## src/rtl/mem_bridge_if.sv

```systemverilog
// mem_bridge_if: CPU-side load/store handshake between the core (master) and mem_bridge (slave).
interface mem_bridge_if;
    logic        Memread;
    logic        Memwrite;
    logic [31:0] Addr;
    logic [31:0] Memout;
    logic [31:0] Memin;
    logic        mem_ready;
    logic        bus_err;
    modport master (output Memread, Memwrite, Addr, Memout, input Memin, mem_ready, bus_err);
    modport slave  (input Memread, Memwrite, Addr, Memout, output Memin, mem_ready, bus_err);
endinterface

```

## src/rtl/mem_bridge.sv

```systemverilog
// mem_bridge: runs CPU loads/stores against a synchronous word RAM or a two-word I/O window
// with uniform fixed latency, returning registered Memin plus one-cycle mem_ready/bus_err strobes.
module mem_bridge #(
    parameter int          RAM_AW      = 10,
    parameter int          WAIT_CYCLES = 2,
    parameter logic [31:0] IO_BASE     = 32'hFFFF0000
) (
    input  logic              clk,
    input  logic              rst,
    mem_bridge_if.slave       bus,
    output logic              ram_en,
    output logic              ram_we,
    output logic [RAM_AW-1:0] ram_addr,
    output logic [31:0]       ram_wdata,
    input  logic [31:0]       ram_rdata,
    output logic [15:0]       io_out
);
    typedef enum logic [1:0] {IDLE, ACCESS, RESP} state_t;
    typedef enum logic [1:0] {K_RAM, K_IO0, K_IO1, K_ERR} kind_t;

    state_t            r_state, w_next;
    kind_t             r_kind, w_kind;
    logic              r_rd, r_wr, w_accept, w_last;
    logic [RAM_AW-1:0] r_waddr;
    logic [31:0]       r_wdata, r_memin, r_cyc;
    logic [15:0]       r_io;
    logic [3:0]        r_wcnt;

    always_comb begin
        w_kind = (bus.Addr[1:0] != 2'b00 || (bus.Memread && bus.Memwrite)) ? K_ERR :
                 (bus.Addr[31:RAM_AW+2] == '0)                            ? K_RAM :
                 (bus.Addr == IO_BASE)                                    ? K_IO0 :
                 (bus.Addr == IO_BASE + 32'd4)                            ? K_IO1 : K_ERR;
    end

    always_comb begin
        w_next   = r_state;
        w_accept = 1'b0;
        case (r_state)
            IDLE: begin
                if (bus.Memread || bus.Memwrite) begin
                    w_next   = ACCESS;
                    w_accept = 1'b1;
                end
            end
            ACCESS:  w_next = (r_wcnt == 4'd0) ? RESP : ACCESS;
            default: w_next = IDLE;
        endcase
    end

    assign w_last        = (r_state == ACCESS) && (r_wcnt == 4'd0);
    assign ram_en        = (r_state == ACCESS) && (r_kind == K_RAM);
    // store data is written once, in the first ACCESS cycle
    assign ram_we        = ram_en && r_wr && (r_wcnt == 4'(WAIT_CYCLES));
    assign ram_addr      = r_waddr;
    assign ram_wdata     = r_wdata;
    assign io_out        = r_io;
    assign bus.Memin     = r_memin;
    assign bus.mem_ready = (r_state == RESP);
    assign bus.bus_err   = (r_state == RESP) && (r_kind == K_ERR);

    always_ff @(posedge clk or negedge rst) begin
        if (!rst) begin
            r_state <= IDLE;
            r_kind  <= K_RAM;
            r_rd    <= 1'b0;
            r_wr    <= 1'b0;
            r_waddr <= '0;
            r_wdata <= '0;
            r_memin <= '0;
            r_cyc   <= '0;
            r_io    <= '0;
            r_wcnt  <= '0;
        end else begin
            r_state <= w_next;
            r_cyc   <= r_cyc + 32'd1;
            if (w_accept) begin
                r_kind  <= w_kind;
                r_rd    <= bus.Memread;
                r_wr    <= bus.Memwrite;
                r_waddr <= bus.Addr[RAM_AW+1:2];
                r_wdata <= bus.Memout;
                r_wcnt  <= 4'(WAIT_CYCLES);
            end else if (r_state == ACCESS && r_wcnt != 4'd0) begin
                r_wcnt <= r_wcnt - 4'd1;
            end
            if (w_last) begin
                if (r_kind == K_ERR)
                    r_memin <= '0;
                else if (r_rd)
                    r_memin <= (r_kind == K_RAM) ? ram_rdata :
                               (r_kind == K_IO0) ? {16'h0, r_io} : r_cyc;
                if (r_kind == K_IO0 && r_wr)
                    r_io <= r_wdata[15:0];
            end
        end
    end
endmodule
```

## src/flat_wrapper.sv

```systemverilog
// flat-port wrapper written by rule: the top's interface ports become plain ports
module mem_bridge_flat 
#(
    parameter int          RAM_AW      = 10,
    parameter int          WAIT_CYCLES = 2,
    parameter logic [31:0] IO_BASE     = 32'hFFFF0000
)
  (clk, rst, ram_en, ram_we, ram_addr, ram_wdata, ram_rdata, io_out, bus_Memread, bus_Memwrite, bus_Addr, bus_Memout, bus_Memin, bus_mem_ready, bus_bus_err);
  mem_bridge_if bus_i ();
  input  logic clk;
  input  logic rst;
  output logic ram_en;
  output logic ram_we;
  output logic [RAM_AW-1:0] ram_addr;
  output logic [31:0] ram_wdata;
  input  logic [31:0] ram_rdata;
  output logic [15:0] io_out;
  input wire logic [$bits(bus_i.Memread)-1:0] bus_Memread;
  input wire logic [$bits(bus_i.Memwrite)-1:0] bus_Memwrite;
  input wire logic [$bits(bus_i.Addr)-1:0] bus_Addr;
  input wire logic [$bits(bus_i.Memout)-1:0] bus_Memout;
  output wire logic [$bits(bus_i.Memin)-1:0] bus_Memin;
  output wire logic [$bits(bus_i.mem_ready)-1:0] bus_mem_ready;
  output wire logic [$bits(bus_i.bus_err)-1:0] bus_bus_err;
  assign bus_i.Memread = bus_Memread;
  assign bus_i.Memwrite = bus_Memwrite;
  assign bus_i.Addr = bus_Addr;
  assign bus_i.Memout = bus_Memout;
  assign bus_Memin = bus_i.Memin;
  assign bus_mem_ready = bus_i.mem_ready;
  assign bus_bus_err = bus_i.bus_err;
  mem_bridge #(.RAM_AW(RAM_AW), .WAIT_CYCLES(WAIT_CYCLES), .IO_BASE(IO_BASE)) u_core (.clk(clk), .rst(rst), .bus(bus_i), .ram_en(ram_en), .ram_we(ram_we), .ram_addr(ram_addr), .ram_wdata(ram_wdata), .ram_rdata(ram_rdata), .io_out(io_out));
endmodule
```

## config.mk

```make
export PLATFORM = ihp-sg13g2
export DESIGN_NAME = mem_bridge_flat
export DESIGN_NICKNAME = d
export VERILOG_FILES = /design/src/rtl/mem_bridge_if.sv /design/src/rtl/mem_bridge.sv /design/src/flat_wrapper.sv
export SDC_FILE = /design/constraint.sdc
export NUM_CORES = 1
export LEC_CHECK = 0
export ABC_AREA = 1
export BUFFER_PORTS_ARGS = -buffer_cell sg13g2_buf_4
export CAP_MARGIN = 20
export CORE_UTILIZATION = 30
export DETAILED_ROUTE_END_ITERATION = 16
export PLACE_DENSITY = 0.49
export SLEW_MARGIN = 20
export SYNTH_ARGS = -nofsm -noshare
export SYNTH_HDL_FRONTEND = slang
export SYNTH_SLANG_ARGS = --single-unit
```

## constraint.sdc

```tcl
create_clock -name clk -period 3.35 [get_ports clk]
set_input_delay 0.335 -clock clk [delete_from_list [all_inputs] [get_ports clk]]
set_output_delay 0.335 -clock clk [all_outputs]
set_load 0.005 [all_outputs]
```

==> results.md, run 1 <==
- Status: complete, but fails checks
- Failing checks: max-fanout violations
- Routed Antenna Nets: 0
- Top achievable clock speed: 480.9 MHz
- Req. time, crit path: 3.60 ns
- P per Cell Area: 398.6 nW/um^2
- Vias: 5019
- Endpoint type of the worst setup path: register
- Cells on Worst Hold Path: 3
- Largest net degree at the start of global routing: 17
- Total gr overflow: 0
- Core area: 34940 sq um
- Combinational group share of total power: 0.190
- Worst Clk Skew: 0.005287 ns
- Hold_buf cts: 0
- Leading cell type in the layout, fill and taps excluded: buf_4
- Power share of the clock group: 0.327
- DRC: 0
- Die W: 224.0 um
- Startpoint types: register
- CTS Sinks: 132
- Pleak: 1349 nW
- Layout Area Growth over Synthesis: 42.00%
- Total GRT Usage: 0.06888
- Initial antenna violation count: 0
- Final Hold Viols: 0
- Drt first pass iters: 4
- Post-route minimum period: 2.080 ns
- Min-delay src: bus_Memout[15]
- Drt via density: 5.684
- Later-pin clock latency in the skew report: 0.37 ns
- Mapped Nets: 711
- Synth unique cells: 24
- First-pass GRT wire length: 39550 um
- WHS: 0.1479 ns
- Htree depth: 5
- Setup TNS: 0 ns
- Share of layout cells above drive strength 1: 0.2797
- Final nets: 981
- Vias in the first global route: 5458
- Die height: 224.0 um
- Final setup violating endpoints: 0
- Fin area: 15210 sq um
- Int Power: 4.861 mW
- Sw Ratio: 0.1981
- Total CTS buffers: 49
- Port-buffer cells: 193
- Period utilization: 0.6208
- Gp weighted congestion: 0.6117
- Worst Tran Pin Value: 0.5362 ns
- R2R cell count: 10
- WP data arrival: 2.33 ns
- Total power draw: 6.064 mW
- Post-synthesis sequential area ratio: 0.6036
- Iter 0 DRT Violations: 203
- Max-fanout violation count: 1
- Syn avg cell area: 17.54 sq um
- CP Class: register to register
- CTS tree: done
- RSZ-0062 raised after global routing: false
- Clock-pin slew on the worst setup and hold paths: 0.02 ns
- CP startpoint: u_core.r_cyc[0]
- Post-CTS setup buffers: 0
- Maximum vdd ir drop: 18.80 mV
- Yosys reg bits: 132
- Post-placement cell area: 13690 sq um
- Final Max Tran Viols: 0
- Cell count after synthesis: 611
- Final Routed Wirelength: 25660 um
- Critical R2R Launch: u_core.r_cyc[0]
- Post-detail-place hpwl: 21030 um
- Yosys warns: 1
- Psw: 1.202 mW
- Antenna Cells: 0
- Tap Count: 0
- Clk Tree Root Cell: buf_8
- Most frequent cells in the layout: 193 x buf_4, 132 x dfrbpq_1, 76 x inv_1
- Seq pwr share: 0.483
- Max-cap viol count: 0
- Critical-path maximum fanout: 6
- Starting Density: 0.3066
- Longest Clk Path Bufs: 3
- Post-CTS Resized: 0
- IO Count: 194
- Worst Hold Class: input pin to register
- Final Core Density: 0.4354
- Die area: 50170 sq um
- # rows: 49
- Worst slew margin: 0.7862
- Synthesized area: 10710 sq um
- Avg WL per Cell: 29.06 um
## stage by stage
stage	std cells	setup slack (ns)
global route	883	1.016
detailed placement	830	1.250
floorplan	611	1.703
finish	883	1.270
global placement	830	1.340
CTS	883	1.247
## routing by layer
| layer | track usage | routed length, um | part of all wire |
|---|---|---|---|
| Metal2 | 0.1660 | 13240 | 0.52 |
| Metal3 | 0.1147 | 12090 | 0.47 |
| Metal4 | 0 | 328 | 0.013 |
| Metal5 | 0 | 0 | 0 |
## path summary, 6_finish.rpt
path	to	slack, ns
min reg2reg	u_core.r_cyc[18]	0.29
max	u_core.r_cyc[30]	1.27
max in group asynchronous	u_core.bus.Memin[20]	2.22
min in group asynchronous	u_core.io_out[3]	0.19
min	u_core.ram_wdata[15]	0.15
max reg2reg	u_core.r_cyc[30]	1.27
## critical path, stage by stage, from the launching register on
cell	delay (ns)
dfrbpq_1	0.22
nand3_1	0.21
nor3_2	0.18
nand4_1	0.24
nor3_2	0.23
nand4_1	0.28
nor3_2	0.23
buf_1	0.19
nand3_1	0.09
nand2_1	0.05
nand2_1	0.05
## registers in the layout (all words and copies together) (netlist names)
| name | count |
|---|---|
| u_core.r_rd | 1 |
| u_core.ram_addr | 10 |
| u_core.r_state | 2 |
| u_core.io_out | 16 |
| u_core.r_cyc | 32 |
| u_core.r_kind | 2 |
| u_core.ram_wdata | 32 |
| u_core.bus.Memin | 32 |
| u_core.r_wcnt | 4 |
| u_core.r_wr | 1 |
## final cells by class
| cell class | instances | area (sq um) |
|---|---|---|
| Clock buffer | 49 | 1504 |
| Clock inverter | 4 | 21.77 |
| Fill cell | 2118 | 19730 |
| Inverter | 73 | 399.2 |
| Multi-Input combinational cell | 375 | 3605 |
| Sequential cell | 132 | 6467 |
| Timing Repair Buffer | 250 | 3217 |
## cell usage after synthesis, drive strengths merged
library cell	number	share of area
dfrbpq	132	0.60
inv	73	0.037
nand2	72	0.049
a21oi	57	0.048
nor2	53	0.036
o21ai	49	0.041
nand3	36	0.030
buf	31	0.023
mux2	23	0.039
nor3	17	0.016
xnor2	12	0.016
and3	11	0.013
a22oi	10	0.010
nand4	10	0.010
nor4	8	0.0081
nor2b	7	0.0059
xor2	7	0.0095
and2	1	0.00085
and4	1	0.0014
nand2b	1	0.00085
## power by group through the flow
stage / clock [mW] / combinational, mW / sequential [mW]
after floorplan: 0 / 0.440 / 2.91
after global placement: 0 / 1.17 / 2.94
after detailed placement: 0 / 1.19 / 2.94
after CTS: 2.01 / 1.19 / 2.94
after global routing: 2.10 / 1.29 / 2.97
final: 1.98 / 1.15 / 2.93
## cell families (layout without fill, tap and decap cells)
kind of cell / after synthesis / after routing / synth area share
flops: 132 / 132 / 0.6036
simple gates: 217 / 217 / 0.1719
mux: 23 / 23 / 0.03895
buf+inv: 104 / 376 / 0.05995
xor+xnor: 19 / 19 / 0.02574
compound gates: 116 / 116 / 0.09988
No activity file was read; power rests on OpenSTA's default activity.
==> inputs of run 2 (changes only) <==
--- a/config.mk
+++ b/config.mk
@@ -10,7 +10,7 @@
 export CAP_MARGIN = 20
 export CORE_UTILIZATION = 30
 export DETAILED_ROUTE_END_ITERATION = 16
-export PLACE_DENSITY = 0.49
+export PLACE_DENSITY = 0.51
 export SLEW_MARGIN = 20
 export SYNTH_ARGS = -nofsm -noshare
 export SYNTH_HDL_FRONTEND = slang
==> constraint.sdc (replaced) <==
create_clock -name clk -period 1.9 [get_ports clk]
set_input_delay 0.19 -clock clk [delete_from_list [all_inputs] [get_ports clk]]
set_output_delay 0.19 -clock clk [all_outputs]
set_load 0.005 [all_outputs]
==> run 2 against run 1 <==
- clock power is 77% higher
- final cell count is 6.6% higher
- first-iteration DRC count is 6.4% lower
- combinational power is 86% higher
- worst hold slack worse by 0.13 ns
- register-to-register slack worse by 1.1 ns
- via count is 5.6% higher
- core utilization is 2.2 points higher
- the flow still finishes with violations (max-fanout violations)
- die area stayed put
==> results.md, run 2 (synthesis results as in run 1) <==
- DRC: 0
- Starting Density: 0.3066
- Final Routed Wirelength: 26540 um
- Antenna Cells: 0
- WP data arrival: 1.96 ns
- Vias: 5298
- Layout Area Growth over Synthesis: 49.23%
- Vias in the first global route: 5750
- Final nets: 1039
- WHS: 0.02292 ns
- Post-route minimum period: 1.712 ns
- Routed Antenna Nets: 0
- Initial antenna violation count: 0
- Psw: 2.167 mW
- Htree depth: 5
- Worst Tran Pin Value: 0.3081 ns
- Failing checks: max-fanout violations
- Later-pin clock latency in the skew report: 0.37 ns
- Share of layout cells above drive strength 1: 0.2667
- Longest Clk Path Bufs: 3
- Total GRT Usage: 0.07065
- P per Cell Area: 676.3 nW/um^2
- IO Count: 194
- Final setup violating endpoints: 0
- Port-buffer cells: 193
- Core area: 34940 sq um
- Status: complete, but fails checks
- First-pass GRT wire length: 40380 um
- Tap Count: 0
- Pleak: 1317 nW
- Startpoint types: register
- Final Hold Viols: 0
- CTS tree: done
- Int Power: 8.646 mW
- Power share of the clock group: 0.324
- Top achievable clock speed: 584.3 MHz
- Worst Hold Class: input pin to register
- Endpoint type of the worst setup path: register
- Worst Clk Skew: 0.003843 ns
- Combinational group share of total power: 0.198
- Most frequent cells in the layout: 193 x buf_4, 132 x dfrbpq_1, 76 x inv_1
- Critical-path maximum fanout: 8
- Final Core Density: 0.4576
- RSZ-0062 raised after global routing: false
- Die height: 224.0 um
- Iter 0 DRT Violations: 190
- Total CTS buffers: 49
- Max-cap viol count: 0
- Metal2 usage: 0.1649
- Worst slew margin: 0.8771
- Drt first pass iters: 4
- CTS Sinks: 132
- Die area: 50170 sq um
- Final Max Tran Viols: 0
- Clock-pin slew on the worst setup and hold paths: 0.03 ns
- Req. time, crit path: 2.15 ns
- Drt via density: 5.630
- Largest net degree at the start of global routing: 17
- R2R Setup Slk: 0.19 ns
- Avg WL per Cell: 28.21 um
- Gp weighted congestion: 0.5931
- Clk Tree Root Cell: buf_8
- Filler Cells Inserted: 2053
- Sw Ratio: 0.2004
- CP Class: register to register
- # rows: 49
- Period utilization: 0.9008
- GR Util Metal4: 0
- Leading cell type in the layout, fill and taps excluded: buf_4
- Max-fanout violation count: 1
- Seq pwr share: 0.477
- Post-detail-place hpwl: 21190 um
- Die W: 224.0 um
- Grt Metal3 use: 0.1218
- Maximum vdd ir drop: 8.812 mV
- Total gr overflow: 0
- Grt peak-use layer: Metal2
-- run 2: metrics by stage --
stage | area [sq um] | TNS (ns) | power [mW] | setup WS (ns) | std cells
after floorplan | 10710 | 0 | 5.900 | 0.2530 | 611
final | 15990 | 0 | 10.81 | 0.1884 | 941
after global routing | 15990 | 0 | 11.30 | 0.002570 | 941
after CTS | 15820 | 0 | 10.91 | 0.03865 | 929
after global placement | 13820 | 0 | 7.288 | 0.06497 | 846
after detailed placement | 13820 | -0.1330 | 7.330 | -0.04798 | 846
-- run 2: worst paths after layout --
path,from,end,cells after the start
max,u_core.r_cyc[0],u_core.r_cyc[29],12
min reg2reg,u_core.r_cyc[18],u_core.r_cyc[18],1
min in group asynchronous,rst,u_core.ram_wdata[5],1
max reg2reg,u_core.r_cyc[0],u_core.r_cyc[29],12
min,bus_Addr[4],u_core.ram_addr[2],2
max in group asynchronous,rst,u_core.bus.Memin[13],3
-- run 2: critical path: stages, from the launching register on --
cell and delay (ns):
dfrbpq_1 0.23, nand3_1 0.14, nor3_2 0.16, nand4_1 0.15, buf_2 0.11, nor3_2 0.10, nand4_1 0.13, buf_2 0.11
nor3_2 0.14, buf_8 0.13, nand3_1 0.09, nand2_1 0.05, nand2_1 0.04
-- run 2: power by group through the flow --
stage	Combinational (mW)	Clock (mW)	Sequential, mW
4_1_cts	2.18	3.56	5.18
6_report	2.14	3.51	5.16
3_5_place_dp	2.13	0	5.20
2_1_floorplan	0.776	0	5.12
3_3_place_gp	2.10	0	5.19
5_1_grt	2.37	3.69	5.23
-- run 2: per-layer routing --
| layer | vias up | routed length [um] |
|---|---|---|
| Metal1 | 2808 | - |
| Metal2 | 2429 | 13760 |
| Metal3 | 61 | 12570 |
| Metal4 | 0 | 211 |
| Metal5 | - | 0 |
-- run 2: final cells by class --
cell class              count  area [sq um]  area share
flip-flops and latches    132          6467      0.4044
multi-input cells         375          3605      0.2255
clock buffers              49          1504     0.09408
repair buffers            308          3992      0.2497
inverters                  73         399.2     0.02497
clock inverters             4         21.77    0.001362
-- run 2: timing repair --
| item | 4_1_cts | 5_1_grt |
|---|---|---|
| endpoints found under the setup margin | 4 | 5 |
| gates resized for setup | 0 | 3 |
| hold buffers | 28 | 7 |
| pin swaps | 1 | 3 |
| setup buffers | 2 | 5 |
| hold endpoints to repair | 28 | 7 |
==> inputs of run 3 (changes only) <==
--- a/config.mk
+++ b/config.mk
@@ -5,12 +5,11 @@
 export SDC_FILE = /design/constraint.sdc
 export NUM_CORES = 1
 export LEC_CHECK = 0
-export ABC_AREA = 1
 export BUFFER_PORTS_ARGS = -buffer_cell sg13g2_buf_4
 export CAP_MARGIN = 20
 export CORE_UTILIZATION = 30
 export DETAILED_ROUTE_END_ITERATION = 16
-export PLACE_DENSITY = 0.51
+export PLACE_DENSITY = 0.49
 export SLEW_MARGIN = 20
 export SYNTH_ARGS = -nofsm -noshare
 export SYNTH_HDL_FRONTEND = slang
==> constraint.sdc (replaced) <==
create_clock -name clk -period 2.1 [get_ports clk]
set_input_delay 0.21 -clock clk [delete_from_list [all_inputs] [get_ports clk]]
set_output_delay 0.21 -clock clk [all_outputs]
set_load 0.005 [all_outputs]
==> run 3 against run 2 <==
- the run still ends with max-fanout violations unresolved
- global-route usage decreased by 0.35 points
- die area grew 0.76%
- setup slack improved by 0.37 ns
- highest routed layer unchanged
==> results.md, run 3 <==
- Status: complete, but fails checks
- Failing checks: max-fanout violations
- Max-fanout violation count: 1
- Core area: 35030 sq um
- Total GRT Usage: 0.06713
- Cell count after synthesis: 497
- Most frequent cells in the layout: 193 x buf_4, 132 x dfrbpq_1, 77 x mux2_1
- Drt via density: 5.890
- Setup TNS: 0 ns
- Clk Tree Root Cell: buf_8
- Fin area: 15270 sq um
- Post-placement cell area: 13730 sq um
- Share of layout cells above drive strength 1: 0.3277
- Longest Clk Path Bufs: 3
- Top achievable clock speed: 650.2 MHz
- Worst Hold Class: input pin to register
- Synth top area cells: dfrbpq_1 60%, mux2_1 13%, xnor2_1 2.7%, a21o_1 1.9%, nor3_1 1.8%
- # rows: 49
- Endpoint type of the worst setup path: output pin
- Final Routed Wirelength: 25210 um
- WP data arrival: 1.33 ns
- Gp weighted congestion: 0.5737
- Synth unique cells: 30
- IO Count: 194
- Mapped Nets: 597
- Die area: 50550 sq um
- Antenna Cells: 0
- Synth cell count leaders: 132 x dfrbpq_1, 77 x mux2_1, 27 x nand2_1, 23 x buf_1, 22 x nor3_1
- CP Class: register to output pin
- Worst Tran Pin Value: 0.4549 ns
- Period utilization: 0.7323
- Final nets: 870
- First-pass GRT wire length: 38180 um
- Post-route minimum period: 1.538 ns
- Leading cell type by number of instances after synthesis: dfrbpq_1
- Post-CTS Resized: 0
- Final setup violating endpoints: 0
- Startpoint types: register
- Max-cap viol count: 0
- Avg WL per Cell: 32.65 um
- Metal4 wire length: 214 um
- Layout Area Growth over Synthesis: 41.26%
- Final Hold Viols: 0
- Yosys warns: 1
- Htree depth: 5
- Iter 0 DRT Violations: 201
- Leading cell type in the layout, fill and taps excluded: buf_4
- Post-detail-place hpwl: 20410 um
- CTS tree: done
- Req. time, crit path: 1.89 ns
- Port-buffer cells: 193
- Later-pin clock latency in the skew report: 0.37 ns
- Largest net degree at the start of global routing: 17
- CTS Sinks: 132
- Post-CTS setup buffers: 0
- Pleak: 1366 nW
- Wl on Metal2: 13800 um
- Yosys reg bits: 132
- P per Cell Area: 581.9 nW/um^2
- Initial antenna violation count: 0
- Post-synthesis sequential area ratio: 0.5982
- Total gr overflow: 0
- Wire length on Metal3: 11190 um
- Starting Density: 0.3086
- Synth top area share: 0.5982
- Clock-pin slew on the worst setup and hold paths: 0.03 ns
- Die height: 224.8 um
- Maximum vdd ir drop: 5.717 mV
- Worst slew margin: 0.8186
- Synthesized area: 10810 sq um
- Critical-path maximum fanout: 8
- Die W: 224.8 um
- Routed Antenna Nets: 0
- Hold_buf cts: 0
- RSZ-0062 raised after global routing: false
- Most used flip-flop cell after synthesis: dfrbpq_1
- Syn avg cell area: 21.75 sq um
- Vias: 4547
- DRC: 0
- Total CTS buffers: 49
- Tap Count: 0
- Vias in the first global route: 5075
- Post-synth top area cell: dfrbpq_1
- WHS: 0.03505 ns
- Final Max Tran Viols: 0
- Worst Clk Skew: 0.004955 ns
- Drt first pass iters: 4
[run 3: path summary, 6_finish.rpt]
kind / startpoint / end / slack [ns] / cells after the start
setup reg to reg: u_core.r_cyc[0] / u_core.r_cyc[24] / 0.62 / 6
hold / removal: bus_Memout[11] / u_core.ram_wdata[11] / 0.04 / 2
setup / recovery: u_core.r_state[1] / ram_we / 0.56 / 4
min in group asynchronous: rst / u_core.ram_wdata[2] / 0.07 / 1
hold reg to reg: u_core.r_cyc[31] / u_core.r_cyc[31] / 0.28 / 1
max in group asynchronous: rst / u_core.bus.Memin[15] / 1.43 / 4
[run 3: cells by family after synthesis]
group | count (synthesis) | share of synthesized area
and+or+nand+nor | 142 | 0.1252
DFF | 132 | 0.5982
muxes | 77 | 0.1292
AOI/OAI and AO/OA | 70 | 0.06776
buffers and inverters | 44 | 0.03659
xor gates and xnor gates | 32 | 0.04297
[run 3: power breakdown]
part | switching, mW | total (mW) | internal, mW
combinational | 0.537 | 1.46 | 0.925
sequential | 0.207 | 4.24 | 4.03
clock | 0.925 | 3.19 | 2.26
total | 1.67 | 8.89 | 7.22
[run 3: routing by layer]
metal / up-vias / global-route usage / share of wire
Metal3: 41 / 0.1077 / 0.44
Metal1: 2430 / - / -
Metal5: - / 0 / 0
Metal2: 2076 / 0.1669 / 0.55
Metal4: 0 / 0.0001730 / 0.0085
[run 3: layout make-up]
class / count / area, sq um
Clock inverter: 4 / 21.77
Fill cell: 2060 / 19760
Inverter: 10 / 54.43
Timing Repair Buffer: 256 / 3275
Multi-Input combinational cell: 321 / 3948
Clock buffer: 49 / 1504
Sequential cell: 132 / 6467
[run 3: stage by stage]
step                utilization  std cells  worst slack (ns)  power, mW
global route             0.4359        772            0.4466      9.232
CTS                      0.4355        771            0.5544      8.958
finish                   0.4359        772            0.5621      8.886
global placement         0.3919        718            0.6081      5.734
floorplan                     -        497            0.8381      4.884
detailed placement       0.3919        718            0.6024      5.757
[run 3: worst max-delay path, cell delays in order (launching register included)]
cell and delay [ns]:
dfrbpq_1 0.18, nand2b_1 0.22, nor3_1 0.23, and4_1 0.23, buf_4 0.11
